$ cat config.mk
export PLATFORM = asap7
export DESIGN_NAME = div_iter
export DESIGN_NICKNAME = d
export VERILOG_FILES = /design/src/rtl/div_iter.sv
export SDC_FILE = /design/constraint.sdc
export NUM_CORES = 1
export LEC_CHECK = 0
export ABC_AREA = 0
export BUFFER_PORTS_ARGS = -buffer_cell BUFx4_ASAP7_75t_R
export CAP_MARGIN = 20
export CORE_UTILIZATION = 48
export CORNER = TC
export DETAILED_ROUTE_END_ITERATION = 8
export PLACE_DENSITY = 0.7
export RECOVER_POWER = 50
export REMOVE_ABC_BUFFERS = 1
export SKIP_LAST_GASP = 1
export SYNTH_ARGS = -nofsm -noshare
export SYNTH_HDL_FRONTEND = slang
export SYNTH_SLANG_ARGS = --single-unit
$ cat constraint.sdc
# times in ps, capacitances in fF
create_clock -name clk -period 440 [get_ports clk]
set_input_delay 0 -clock clk [delete_from_list [all_inputs] [get_ports clk]]
set_output_delay 0 -clock clk [all_outputs]
set_load 10 [all_outputs]
$ cat src/rtl/div_iter.sv
// -----------------------------------------------------------------------------
// div_iter : iterative restoring divider for RV32M DIV/DIVU/REM/REMU.
//
// Owns no subtractor: during ITER it drives the shared add_sub block
// (as_a - as_b with as_sel=1) and consumes the difference (as_res) and the
// carry-out of bit 31 (as_c = 1 means A >= B unsigned).
//
// Ports
//   clk, rst      rising-edge clock, asynchronous active-high reset
//   start         request, sampled only in IDLE
//   div_op        00 DIV, 01 DIVU, 10 REM, 11 REMU
//   dividend      rs1, captured on accepted start
//   divisor       rs2, captured on accepted start
//   busy          high in PREP, ITER, FIX
//   done          one-cycle pulse, result valid in that cycle
//   result        quotient or remainder, held until overwritten
//   as_a, as_b    add_sub operands (zero outside ITER)
//   as_sel        add_sub subtract select (zero outside ITER)
//   as_res, as_c  add_sub difference and carry-out
//
// Latency: 35 edges normally, 2 edges for divide-by-zero / signed overflow.
// Optional macro DIV_EARLY_OUT_EN: when |dividend| < |divisor| the iteration
// phase is skipped (3 edges); results are unchanged.
// -----------------------------------------------------------------------------
module div_iter #(
   parameter int unsigned XLEN  = 32,
   parameter int unsigned CNT_W = 5
) (
   input  logic            clk,
   input  logic            rst,
   input  logic            start,
   input  logic [1:0]      div_op,
   input  logic [XLEN-1:0] dividend,
   input  logic [XLEN-1:0] divisor,
   output logic            busy,
   output logic            done,
   output logic [XLEN-1:0] result,
   output logic [XLEN-1:0] as_a,
   output logic [XLEN-1:0] as_b,
   output logic            as_sel,
   input  logic [XLEN-1:0] as_res,
   input  logic            as_c
);

   localparam logic [XLEN-1:0]  ONE      = {{(XLEN-1){1'b0}}, 1'b1};
   localparam logic [XLEN-1:0]  MIN_NEG  = {1'b1, {(XLEN-1){1'b0}}};
   localparam logic [CNT_W-1:0] LAST_CNT = CNT_W'(XLEN-1);

   typedef enum logic [2:0] {
      S_IDLE,
      S_PREP,
      S_ITER,
      S_FIX,
      S_DONE
   } state_t;

   state_t            r_state;
   logic [1:0]        r_op;
   logic [XLEN-1:0]   r_dvd;
   logic [XLEN-1:0]   r_dvs;
   logic [XLEN-1:0]   r_q;
   logic [XLEN-1:0]   r_r;
   logic [CNT_W-1:0]  r_cnt;
   logic              r_qneg;
   logic              r_rneg;
   logic              r_busy;
   logic              r_done;
   logic [XLEN-1:0]   r_result;

   logic              w_signed;
   logic [XLEN-1:0]   w_dvd_abs;
   logic [XLEN-1:0]   w_dvs_abs;
   logic              w_ovf;
   logic [XLEN-1:0]   w_s;
   logic              w_m;
   logic              w_take;
   logic [XLEN-1:0]   w_q_fix;
   logic [XLEN-1:0]   w_r_fix;

   // op[0]=0 selects the signed variants (DIV, REM)
   assign w_signed  = ~r_op[0];
   assign w_dvd_abs = (w_signed && r_dvd[XLEN-1]) ? (~r_dvd + ONE) : r_dvd;
   assign w_dvs_abs = (w_signed && r_dvs[XLEN-1]) ? (~r_dvs + ONE) : r_dvs;
   assign w_ovf     = w_signed && (r_dvd == MIN_NEG) && (r_dvs == '1);

   // Shifted partial remainder; w_m is the 33rd bit that falls out of R, and
   // when set the true value already exceeds any divisor, so subtract anyway.
   assign w_s    = {r_r[XLEN-2:0], r_q[XLEN-1]};
   assign w_m    = r_r[XLEN-1];
   assign w_take = w_m | as_c;

   assign w_q_fix = r_qneg ? (~r_q + ONE) : r_q;
   assign w_r_fix = r_rneg ? (~r_r + ONE) : r_r;

   always_comb begin
      as_a   = '0;
      as_b   = '0;
      as_sel = 1'b0;
      if (r_state == S_ITER) begin
         as_a   = w_s;
         as_b   = r_dvs;
         as_sel = 1'b1;
      end
   end

   assign busy   = r_busy;
   assign done   = r_done;
   assign result = r_result;

   always_ff @(posedge clk or posedge rst) begin
      if (rst) begin
         r_state  <= S_IDLE;
         r_op     <= '0;
         r_dvd    <= '0;
         r_dvs    <= '0;
         r_q      <= '0;
         r_r      <= '0;
         r_cnt    <= '0;
         r_qneg   <= 1'b0;
         r_rneg   <= 1'b0;
         r_busy   <= 1'b0;
         r_done   <= 1'b0;
         r_result <= '0;
      end else begin
         case (r_state)
            S_IDLE: begin
               if (start) begin
                  r_op    <= div_op;
                  r_dvd   <= dividend;
                  r_dvs   <= divisor;
                  r_busy  <= 1'b1;
                  r_state <= S_PREP;
               end
            end

            S_PREP: begin
               r_qneg <= w_signed & (r_dvd[XLEN-1] ^ r_dvs[XLEN-1]);
               r_rneg <= w_signed & r_dvd[XLEN-1];
               r_dvs  <= w_dvs_abs;
               if (r_dvs == '0) begin
                  r_result <= r_op[1] ? r_dvd : '1;
                  r_done   <= 1'b1;
                  r_busy   <= 1'b0;
                  r_state  <= S_DONE;
               end else if (w_ovf) begin
                  r_result <= r_op[1] ? '0 : MIN_NEG;
                  r_done   <= 1'b1;
                  r_busy   <= 1'b0;
                  r_state  <= S_DONE;
               end
`ifdef DIV_EARLY_OUT_EN
               else if (w_dvd_abs < w_dvs_abs) begin
                  r_q     <= '0;
                  r_r     <= w_dvd_abs;
                  r_state <= S_FIX;
               end
`endif
               else begin
                  r_q     <= w_dvd_abs;
                  r_r     <= '0;
                  r_cnt   <= '0;
                  r_state <= S_ITER;
               end
            end

            S_ITER: begin
               r_r   <= w_take ? as_res : w_s;
               r_q   <= {r_q[XLEN-2:0], w_take};
               r_cnt <= r_cnt + 1'b1;
               if (r_cnt == LAST_CNT) begin
                  r_state <= S_FIX;
               end
            end

            S_FIX: begin
               r_result <= r_op[1] ? w_r_fix : w_q_fix;
               r_done   <= 1'b1;
               r_busy   <= 1'b0;
               r_state  <= S_DONE;
            end

            S_DONE: begin
               r_done  <= 1'b0;
               r_state <= S_IDLE;
            end

            default: r_state <= S_IDLE;
         endcase
      end
   end

endmodule

==> summary.txt, run 1 <==
Yosys
  – Ys Warns: 1
  – Share of the synthesized area in the top cell type: a little over a third
  – Cell Area, Synth: between 150 and 200 µm²
  – Prevailing post-synth register cell: DFFASRHQNx1_ASAP7_75t_R
  – Synth Area per Inst: approximately 0.13 µm²
  – Ranking of synthesized cells by area: DFFASRHQNx1_ASAP7_75t_R, AO21x1_ASAP7_75t_R, NOR2x1_ASAP7_75t_R
  – Library cell with the largest summed area after synthesis: DFFASRHQNx1_ASAP7_75t_R
  – Share of async-settable or async-resettable flops after synthesis: 100.0%
  – Main combinational cell family by area after synthesis: compound AO/OA/AOI/OAI gates
  – Post-synth cell types: 40
  – Adder-Cell Fraction of Synth Area: 0%
  – Share of the yosys chip area belonging to registers: about 36%
  – Register bit count reported by yosys: ~170
  – Fraction of the mapped netlist area in simple logic gates: 21.80%
  – Synthesized-area fraction occupied by ao, oa, aoi and oai cells: around 27%
  – Synthesized instance count: around 1400
  – Share of the synthesized netlist area taken by xor and xnor gates: roughly 6.9%

Power and ir drop
  – Static power due to leakage: roughly 190 nW
  – Worst vdd rail ir drop: about 5.1 mV
  – Overall Power: a little over 0.004 W
  – Power per unit of standard cell area: around 17000 nW/µm²

STA
  – Period Utilization, post-route: between 90% and 100%
  – Setup violators final: 0
  – Final worst-path setup slack: between 9 and 10 ps
  – Count of endpoints failing hold in the final timing report: 0
  – Worst slew slack as a fraction of its limit: -7.430%
  – Slew Limit Fails: between 70 and 80
  – Max Clk Rate: 2323 MHz
  – Worst Max-Slew Pin Slew: roughly 340 ps
  – Worst Skew: around 7.3 ps
  – RSZ-0062 raised after global routing: no
  – Shortest period the worst path allows: roughly 430 ps
  – Worst Hold Slack: between 6 and 7 ps

Placed design
  – Total of buffers placed on input and output ports: 200
  – Placer Congestion: 0.6052
  – Placed insts: about 1900
  – Post-placement setup slack: 24.98 ps
  – Detailed-placement wirelength estimate: approximately 3600 µm
  – Placed cell areas: 214.1 µm²

Route
  – # DRC: 0
  – Antenna viol nets, final: 0
  – Count of routing violations after the opening detailed-route iteration: about 500
  – Number of optimization iterations in the first detailed-route pass: 4
  – Final WL: a little over 5000 µm
  – Via count: 16698
  – Routed wire length per instance: approximately 2.3 µm
  – Routed vias/inst: 7.385

Cells and area
  – Number of fillers in the final layout: 2050
  – Total non-filler cell area in the finished layout: 245.3 µm²
  – Area added between synthesis and finish: 33.22%
  – Fraction of layout instances using a drive strength above 1: 45.68%
  – Number of nets in the final layout: roughly 2200
  – Highest-count cells in the layout ignoring fill and taps: BUFx2_ASAP7_75t_R, AO21x1_ASAP7_75t_R, DFFASRHQNx1_ASAP7_75t_R, TIEHIx1_ASAP7_75t_R, BUFx4_ASAP7_75t_R
  – Most common cell after layout, fill and taps aside: BUFx2_ASAP7_75t_R
  – Filler-free cell count of the finished design: about 2300
  – Diode insertion count for antenna repair: 0

Floorplan
  – Number of I/O pins: 201
  – Starting Density: between 40% and 50%
  – Die extent in x: around 22 µm
  – Area of the core region: 380.0 µm²
  – DIE AREA: between 400 and 500 µm²
  – Die Y: 21.59 µm
  – Placement row count: 72

Worst setup path
  – Series of cell instances along the critical path: AND4x2 > AND5x2 > AND4x2 > OR2x2 > OA21x2 > INVx2 > BUFx12f > OAI22x1 > BUFx2
  – Top cell family by delay on the critical path: simple AND/OR/NAND/NOR gates
  – Largest stage delay, worst path: 69 ps
  – Peak fanout along the critical path: 22
  – Slowest library cell on the worst path: DFFASRHQNx1_ASAP7_75t_R
  – Buffers plus inverters on the worst setup path: 3
  – Endpoint class of the critical path: flip-flop
  – Critical path data required time: slightly above 500 ps
  – Critical path arrival: ~500 ps
  – Worst setup path class: reg -> reg
  – Most numerous cell on the critical path: AND4x2_ASAP7_75t_R
  – Startpoint class of the critical path: flip-flop

Global route
  – Wire length of the first global-routing pass: approximately 8000 µm
  – Overflow left after global routing: 0
  – Pin count of the biggest net entering global routing: 75
  – Overall routing resource usage: about an eighth
  – Number of global-route vias before repair: approximately 16000

Status
  – Violated checks: slew limit
  – Status: finished with violations

Clocking
  – Buffers inserted during post-CTS setup optimization: 0
  – Clock latency at the later pin of the worst-skew pair: approximately 89 ps
  – Number of CTS-inserted buffers: 17
  – CTS root buffer: BUFx4_ASAP7_75t_R
  – H-tree levels: 4
  – Number of buffers on the longest clock path: 2
  – CTS clock-pin slew for the worst setup and hold paths: 19 ps
  – TritonCTS clock tree: done
  – Clock sink total: about 170

Flow run
  – Max cap viols: 0

Worst hold path
  – Worst Hold Class: in -> reg
-- path summary, 6_finish.rpt --
kind / startpoint / endpoint / slack [ps] / depth (start not counted)
worst max-delay path: r_dvs[3] / r_r[15] / 10 / 9
worst min-delay path: as_res[29] / r_r[29] / 6 / 7
worst max register to register: r_dvs[3] / r_r[15] / 10 / 9
worst min register to register: result[28] / result[28] / 57 / 1
max in group asynchronous: rst / r_dvd[6] / 257 / 7
min in group asynchronous: rst / result[28] / 55 / 7
-- cell usage after synthesis, drive strengths merged, types with 9 or more instances --
library cell  instances
AND2                 76
AND3                 65
AND4                 52
AND5                 23
AO21                201
AO22                 21
AO221                26
AO32                  9
AOI21                21
BUF                 119
DFFASRHQN           174
INV                 130
NAND2                47
NOR2                101
OA21                 77
OA211                21
OAI21                23
OAI22                41
OR3                  27
OR4                  12
XNOR2                50
XOR2                 29
-- metal layers --
layer / up-vias / GRT usage, % / wire [µm]
M7: - / 0 / 0
M6: 0 / 0 / 0
M5: 2 / 2.709 / 149
M4: 178 / 2.866 / 585
M3: 1281 / 29.16 / 2692
M2: 9102 / 29.71 / 1668
M1: 6135 / - / -
-- power by group --
group	total, W	switching, W	internal [W]
combinational	0.00270	0.00143	0.00127
sequential	0.00106	0.000271	0.000788
clock	0.000396	0.000190	0.000206
-- timing repair --
item	4_1_cts	5_1_grt
setup endpoints to repair	24	60
endpoints found under the hold margin	161	0
hold buffers	372	0
-- per-stage QoR --
stage	util, %	TNS [ps]
final	64.56	0
after global routing	64.56	0
after floorplan	-	-25709
after CTS	64.86	0
after detailed placement	56.34	0
after global placement	56.34	0
-- area by class of cell --
class / instances / area (µm²) / share of cell area [%]
Tap cell: 144 / 4.199 / 1.712
Timing Repair Buffer: 644 / 53.45 / 21.79
Sequential cell: 174 / 65.96 / 26.89
Multi-Input combinational cell: 963 / 103.2 / 42.07
Inverter: 130 / 5.759 / 2.348
Clock buffer: 22 / 4.170 / 1.700
Clock inverter: 10 / 0.9623 / 0.3923
Tie cell: 174 / 7.611 / 3.102
-- sequential cells by signal, indices dropped and copies added, names as in the netlist --
name	cells
r_state	3
result	32
done	1
r_r	32
r_q	32
r_qneg	1
r_dvs	32
r_cnt	5
r_dvd	32
r_rneg	1
r_op	2
busy	1
-- worst reg2reg max path, stage delays in order (launching register included) --
cell and delay (ps):
DFFASRHQNx1_ASAP7_75t_R 69, AND4x2_ASAP7_75t_R 51, AND5x2_ASAP7_75t_R 54, AND4x2_ASAP7_75t_R 54, OR2x2_ASAP7_75t_R 31, OA21x2_ASAP7_75t_R 26
INVx2_ASAP7_75t_R 32, BUFx12f_ASAP7_75t_R 44, OAI22x1_ASAP7_75t_R 27, BUFx2_ASAP7_75t_R 23
-- cells by family (layout without fill, tap and decap cells) --
group	Yosys count	count (layout)
xor gates and xnor gates	79	79
and+or+nand+nor	423	423
AOI/OAI and AO/OA	461	461
buffers and inverters	249	806
other	1	174
DFF	174	174
Note: power is estimated with default switching activity, not from simulation.
==> inputs of run 2 (changes only) <==
ABC_AREA = 1   (was 0)
PLACE_DENSITY = 0.69   (was 0.7)
==> run 2 against run 1 <==
Net effect: the flow still finishes with violations (slew limit); via count increased by 7.9%; design area up 11%; routed wire length rose by 6.5%; worst hold slack barely moved; largest cell class unchanged.
==> summary.txt, run 2 <==
Worst setup path
  – Startpoint class of the critical path: flip-flop
  – Buffers plus inverters on the worst setup path: 2
  – Worst setup path class: reg -> out
  – Reg-to-reg slack, setup: between 20 and 25 ps
  – Critical path data required time: approximately 440 ps
  – Series of cell instances along the critical path: NAND2x1 > NOR2x1 > BUFx6f > AND2x2 > BUFx4
  – Critical path arrival: 430 ps
  – Slowest library cell on the worst path: DFFASRHQNx1_ASAP7_75t_R
  – Top cell family by delay on the critical path: simple AND/OR/NAND/NOR gates
  – Largest stage delay, worst path: approximately 80 ps
  – Endpoint class of the critical path: output port
  – Peak fanout along the critical path: 78

Clocking
  – Clock latency at the later pin of the worst-skew pair: roughly 90 ps
  – TritonCTS clock tree: done
  – Clock sink total: around 170
  – Number of buffers on the longest clock path: 2
  – CTS clock-pin slew for the worst setup and hold paths: 19 ps
  – H-tree levels: 4
  – Number of CTS-inserted buffers: 17
  – CTS root buffer: BUFx4_ASAP7_75t_R

Cells and area
  – Number of nets in the final layout: about 2600
  – Most common cell after layout, fill and taps aside: BUFx2_ASAP7_75t_R
  – Diode insertion count for antenna repair: 0
  – Highest-count cells in the layout ignoring fill and taps: BUFx2_ASAP7_75t_R, NAND2x1_ASAP7_75t_R, INVx1_ASAP7_75t_R
  – Area added between synthesis and finish: 27.96%
  – Number of fillers in the final layout: 2417
  – Core utilization of the finished layout: a little over three fifths
  – Area taken by multi-input logic gates: 130.0 µm²
  – Fraction of layout instances using a drive strength above 1: ~40%
  – Sequential standard cell area: 65.96 µm²

Yosys
  – Synth Area per Inst: around 0.12 µm²
  – Cell Area, Synth: 213.3 µm²
  – Synthesized instance count: 1766
  – Share of the yosys chip area belonging to registers: between 30% and 40%
  – Post-synth cell types: 34
  – Ys Warns: 1
  – Register bit count reported by yosys: around 170
  – Most common cell in the netlist: NAND2x1_ASAP7_75t_R
  – Share of the synthesized area in the top cell type: between 30 and 40%
  – Top cells by count, synth: NAND2x1_ASAP7_75t_R, INVx1_ASAP7_75t_R, DFFASRHQNx1_ASAP7_75t_R, AO21x1_ASAP7_75t_R, AND2x2_ASAP7_75t_R
  – Prevailing post-synth register cell: DFFASRHQNx1_ASAP7_75t_R
  – Library cell with the largest summed area after synthesis: DFFASRHQNx1_ASAP7_75t_R
  – Share of async-settable or async-resettable flops after synthesis: 100.0%
  – Ranking of synthesized cells by area: DFFASRHQNx1_ASAP7_75t_R, NAND2x1_ASAP7_75t_R, OAI21x1_ASAP7_75t_R

Global route
  – Overall routing resource usage: around 12%
  – Overflow left after global routing: 0
  – Wire length of the first global-routing pass: ~8600 µm
  – Number of global-route vias before repair: ~17000
  – Pin count of the biggest net entering global routing: 79

Placed design
  – Placer Congestion: 0.5793
  – Detailed-placement wirelength estimate: 4002 µm
  – Total of buffers placed on input and output ports: 200

STA
  – Setup violators final: 0
  – Worst slew slack as a fraction of its limit: -2.459%
  – Max Clk Rate: around 2300 MHz
  – Slew Limit Fails: 30
  – Worst Hold Slack: 6.085 ps
  – Shortest period the worst path allows: ~430 ps
  – Period Utilization, post-route: between 90% and 100%
  – Count of endpoints failing hold in the final timing report: 0
  – Worst Skew: ~6.8 ps
  – RSZ-0062 raised after global routing: no
  – Worst Max-Slew Pin Slew: approximately 330 ps

Route
  – M2 routed wirelength after detailed routing: ~2000 µm
  – Antenna viol nets, final: 0
  – Routed wire length per instance: just over 2 µm
  – Top sig layer: M5
  – Via count: between 15000 and 20000
  – Final WL: 5426 µm
  – Number of optimization iterations in the first detailed-route pass: 4
  – Total M4 wirelength after detailed routing: ~560 µm
  – Amount of wire on M3 after detailed routing: 2711 µm
  – # DRC: 0
  – Routed vias/inst: about 6.9
  – Count of routing violations after the opening detailed-route iteration: just over 300

Floorplan
  – Die extent in x: roughly 23 µm
  – DIE AREA: roughly 530 µm²
  – Starting Density: 48.84%
  – Area of the core region: around 440 µm²
  – Die Y: roughly 23 µm
  – Number of I/O pins: 201
  – Placement row count: 77

Power and ir drop
  – Reg power frac: around 22%
  – Power per unit of standard cell area: 17780 nW/µm²
  – Worst vdd rail ir drop: 8.341 mV
  – Net Switching: roughly 0.0025 W
  – Static power due to leakage: about 210 nW
  – Switching portion of total power: roughly half
  – Power share of the clock group: under 10%
  – Overall Power: approximately 0.0049 W
  – Logic pwr share: 69.8%
  – Int Power: 0.002399 W

Flow run
  – Max cap viols: 0

Worst hold path
  – Worst Hold Class: in -> reg

Status
  – Status: finished with violations
  – Violated checks: slew limit
## run 2: cell types whose count changed after synthesis, moves of 25 or more
cell and delta:
AND2x2_ASAP7_75t_R +82, OAI22x1_ASAP7_75t_R -37, OA21x2_ASAP7_75t_R +28, INVx1_ASAP7_75t_R +61
AOI21x1_ASAP7_75t_R +91, AND3x1_ASAP7_75t_R -27, AO221x1_ASAP7_75t_R -25, AND4x1_ASAP7_75t_R -32
NOR2x1_ASAP7_75t_R +48, NAND2x1_ASAP7_75t_R +183, OAI21x1_ASAP7_75t_R +115, XNOR2x2_ASAP7_75t_R -38
## run 2: layout make-up
class / instances / area share, %
sequential: 174 / 24.17
tap: 154 / 1.645
tie: 174 / 2.788
clock inverter: 13 / 0.5556
multi-input combinational: 1284 / 47.62
clock buffer: 19 / 1.362
inverter: 190 / 3.072
timing repair buffer: 621 / 18.79
## run 2: timing repair
action / 4_1_cts / 5_1_grt
setup endpoints to repair: 0 / 21
hold buffers: 361 / 0
endpoints found under the hold margin: 170 / 0
setup buffers: 0 / 3
## run 2: metrics by stage
stage | setup WS (ps) | instance area, µm² | instances | TNS, ps
floorplan | -477.9 | 211.9 | 1822 | -55161
global placement | 29.94 | 242.3 | 2233 | 0
detailed placement | 20.23 | 242.3 | 2233 | 0
CTS | 15.69 | 274.0 | 2626 | 0
global route | 3.525 | 272.9 | 2629 | 0
finish | 9.923 | 272.9 | 2629 | 0
## run 2: path summary, 6_finish.rpt
path,startpoint,to,cells after the start
min,divisor[1],r_dvs[1],6
min in group asynchronous,rst,r_dvd[17],7
max,r_state[2],as_a[29],5
max in group asynchronous,rst,r_dvs[25],7
max reg2reg,r_dvs[3],result[4],12
min reg2reg,result[12],result[12],1
## run 2: logic make-up after synthesis
group                  count (synthesis)  share of synthesized area [%]
buffers and inverters                307                          8.120
flip-flops                           174                          30.92
AND/OR/NAND/NOR                      674                          29.35
AO/OA/AOI/OAI                        574                          28.88
XOR/XNOR                              36                          2.707
other                                  1                        0.02051
## run 2: routing by layer
metal,up-vias,track usage (%)
M7,-,0
M6,0,0
M5,0,2.414
M4,131,2.734
M3,1029,25.82
M2,9868,29.27
M1,6981,-
## run 2: worst min-delay path, stage by stage
cell	delay (ps)
BUFx2_ASAP7_75t_R	15
BUFx4_ASAP7_75t_R	24
BUFx2_ASAP7_75t_R	18
AO21x1_ASAP7_75t_R	19
BUFx2_ASAP7_75t_R	17
AO21x1_ASAP7_75t_R	19
## run 2: power by group through the flow
| stage | Combinational, W | Clock [W] | Sequential [W] |
|---|---|---|---|
| final | 0.00338 | 0.000391 | 0.00108 |
| after global routing | 0.00353 | 0.000409 | 0.00109 |
| after CTS | 0.00340 | 0.000395 | 0.00108 |
| after detailed placement | 0.00317 | 0 | 0.00109 |
| after global placement | 0.00315 | 0 | 0.00108 |
| after floorplan | 0.00260 | 0 | 0.00112 |
==> inputs of run 3 (changes only) <==
CTS_CLUSTER_SIZE = 24   (was not set)
HOLD_SLACK_MARGIN = 10.0   (was not set)
==> run 3 against run 2 <==
Net effect: the run still ends with slew limit unresolved; count of clock-buffer cells in the layout stayed put; worst hold slack improved by 15 ps; first-iteration DRC count is 7.2% lower; die area stayed put; largest cell class unchanged.
==> summary.txt, run 3 (synthesis gave the netlist of run 2 again) <==
Cells and area
  – Number of nets in the final layout: between 2000 and 3000
  – Fraction of layout instances using a drive strength above 1: 41.73%
  – Area added between synthesis and finish: 31.13%
  – Diode insertion count for antenna repair: 0
  – Most common cell after layout, fill and taps aside: BUFx2_ASAP7_75t_R
  – Highest-count cells in the layout ignoring fill and taps: BUFx2_ASAP7_75t_R, NAND2x1_ASAP7_75t_R, INVx1_ASAP7_75t_R

Clocking
  – Clock latency at the later pin of the worst-skew pair: 91 ps
  – CTS clock-pin slew for the worst setup and hold paths: between 15 and 20 ps
  – Clock sink total: between 150 and 200
  – Number of CTS-inserted buffers: 17
  – TritonCTS clock tree: done
  – Number of buffers on the longest clock path: 2
  – H-tree levels: 4
  – CTS root buffer: BUFx4_ASAP7_75t_R

Floorplan
  – Area of the core region: around 440 µm²
  – Placement row count: just under 80
  – Number of I/O pins: roughly 200
  – Die Y: 23.08 µm
  – DIE AREA: 532.7 µm²
  – Starting Density: 48.84%
  – Die extent in x: 23.08 µm

Worst setup path
  – Critical path data required time: between 400 and 500 ps
  – Startpoint class of the critical path: flip-flop
  – Critical path arrival: about 430 ps
  – Series of cell instances along the critical path: NAND2x1 > NOR2x1 > BUFx6f > AND2x2 > BUFx4
  – Worst setup path class: reg -> out
  – Endpoint class of the critical path: output port
  – Peak fanout along the critical path: about 80
  – Slowest library cell on the worst path: DFFASRHQNx1_ASAP7_75t_R
  – Largest stage delay, worst path: between 70 and 80 ps

Route
  – # DRC: 0
  – Final WL: 5517 µm
  – Antenna viol nets, final: 0
  – Count of routing violations after the opening detailed-route iteration: between 200 and 300
  – Number of optimization iterations in the first detailed-route pass: 4
  – Routed vias/inst: 6.804
  – Routed wire length per instance: 2.030 µm
  – Via count: 18494

Placed design
  – Post-placement setup slack: slightly above 20 ps
  – Placer Congestion: roughly 0.58
  – Total of buffers placed on input and output ports: 200
  – Detailed-placement wirelength estimate: roughly 4000 µm

STA
  – Worst slew slack as a fraction of its limit: -4.807%
  – Shortest period the worst path allows: between 400 and 500 ps
  – Final worst-path setup slack: between 9 and 10 ps
  – Final sum of negative setup slack: 0 ps
  – Slew Limit Fails: between 50 and 60
  – Count of endpoints failing hold in the final timing report: 0
  – RSZ-0062 raised after global routing: no
  – Worst Max-Slew Pin Slew: around 340 ps
  – Worst Skew: ~6.9 ps
  – Setup violators final: 0
  – Period Utilization, post-route: a little over nine tenths
  – Max Clk Rate: 2324 MHz

Global route
  – Pin count of the biggest net entering global routing: 79
  – Wire length of the first global-routing pass: 8711 µm
  – Number of global-route vias before repair: 17275
  – Overflow left after global routing: 0
  – Overall routing resource usage: between 10 and 15%

Power and ir drop
  – Power per unit of standard cell area: about 18000 nW/µm²
  – Worst vdd rail ir drop: between 8 and 9 mV
  – Overall Power: about 0.0050 W
  – Static power due to leakage: roughly 220 nW

Status
  – Status: finished with violations
  – Violated checks: slew limit

Flow run
  – Max cap viols: 0

Worst hold path
  – Worst Hold Class: in -> reg
==> run 3: cell type report <==
cell class	instances	area [µm²]
Fill cell	2377	157.0
Clock inverter	13	1.516
Tap cell	154	4.491
Clock buffer	19	3.718
Inverter	190	8.384
Sequential cell	174	65.96
Multi-Input combinational cell	1284	130.0
Timing Repair Buffer	710	58.04
Tie cell	174	7.611
==> run 3: path summary, 6_finish.rpt <==
kind,from,to,slack (ps),cells after the start
worst max-delay path,r_state[2],as_a[30],10,5
worst min-delay path,divisor[14],r_dvs[14],21,7
worst max register to register,r_dvs[3],r_r[13],18,13
worst min register to register,result[12],result[12],56,1
max in group asynchronous,rst,r_dvd[30],240,7
min in group asynchronous,rst,busy,71,7
==> run 3: worst max-delay path, delay by kind of cell, from the launching register on <==
family	cells	cell delay, ps
buf+inv	2	77
simple gates	3	121
flops	1	79
==> run 3: layer usage <==
metal  vias to the layer above  track usage [%]  routed length [µm]
M7                           -                0                   0
M6                           0                0                   0
M5                           0            2.451                 117
M4                         128            2.705                 560
M3                        1075            26.48                2787
M2                       10132            29.50                2052
M1                        7159                -                   -
==> run 3: metrics by stage <==
step	utilization, %	area [µm²]	hold WS [ps]	instances
2_1_floorplan	-	211.9	8.075	1822
3_3_place_gp	55.49	242.3	33.86	2233
3_5_place_dp	55.49	242.3	34.15	2233
4_1_cts	64.22	280.5	13.83	2715
5_1_grt	64.05	279.7	14.67	2718
6_report	64.05	279.7	20.87	2718
==> run 3: timing repair <==
action                                  in CTS  in global routing
endpoints found under the setup margin       0                 41
setup buffers                                0                  3
hold endpoints to repair                   170                  0
hold buffers                               450                  0
==> run 3: power by group <==
| group | total [W] | internal [W] | switching, W |
|---|---|---|---|
| combinational | 0.00351 | 0.00151 | 0.00200 |
| sequential | 0.00108 | 0.000793 | 0.000284 |
| clock | 0.000391 | 0.000192 | 0.000200 |
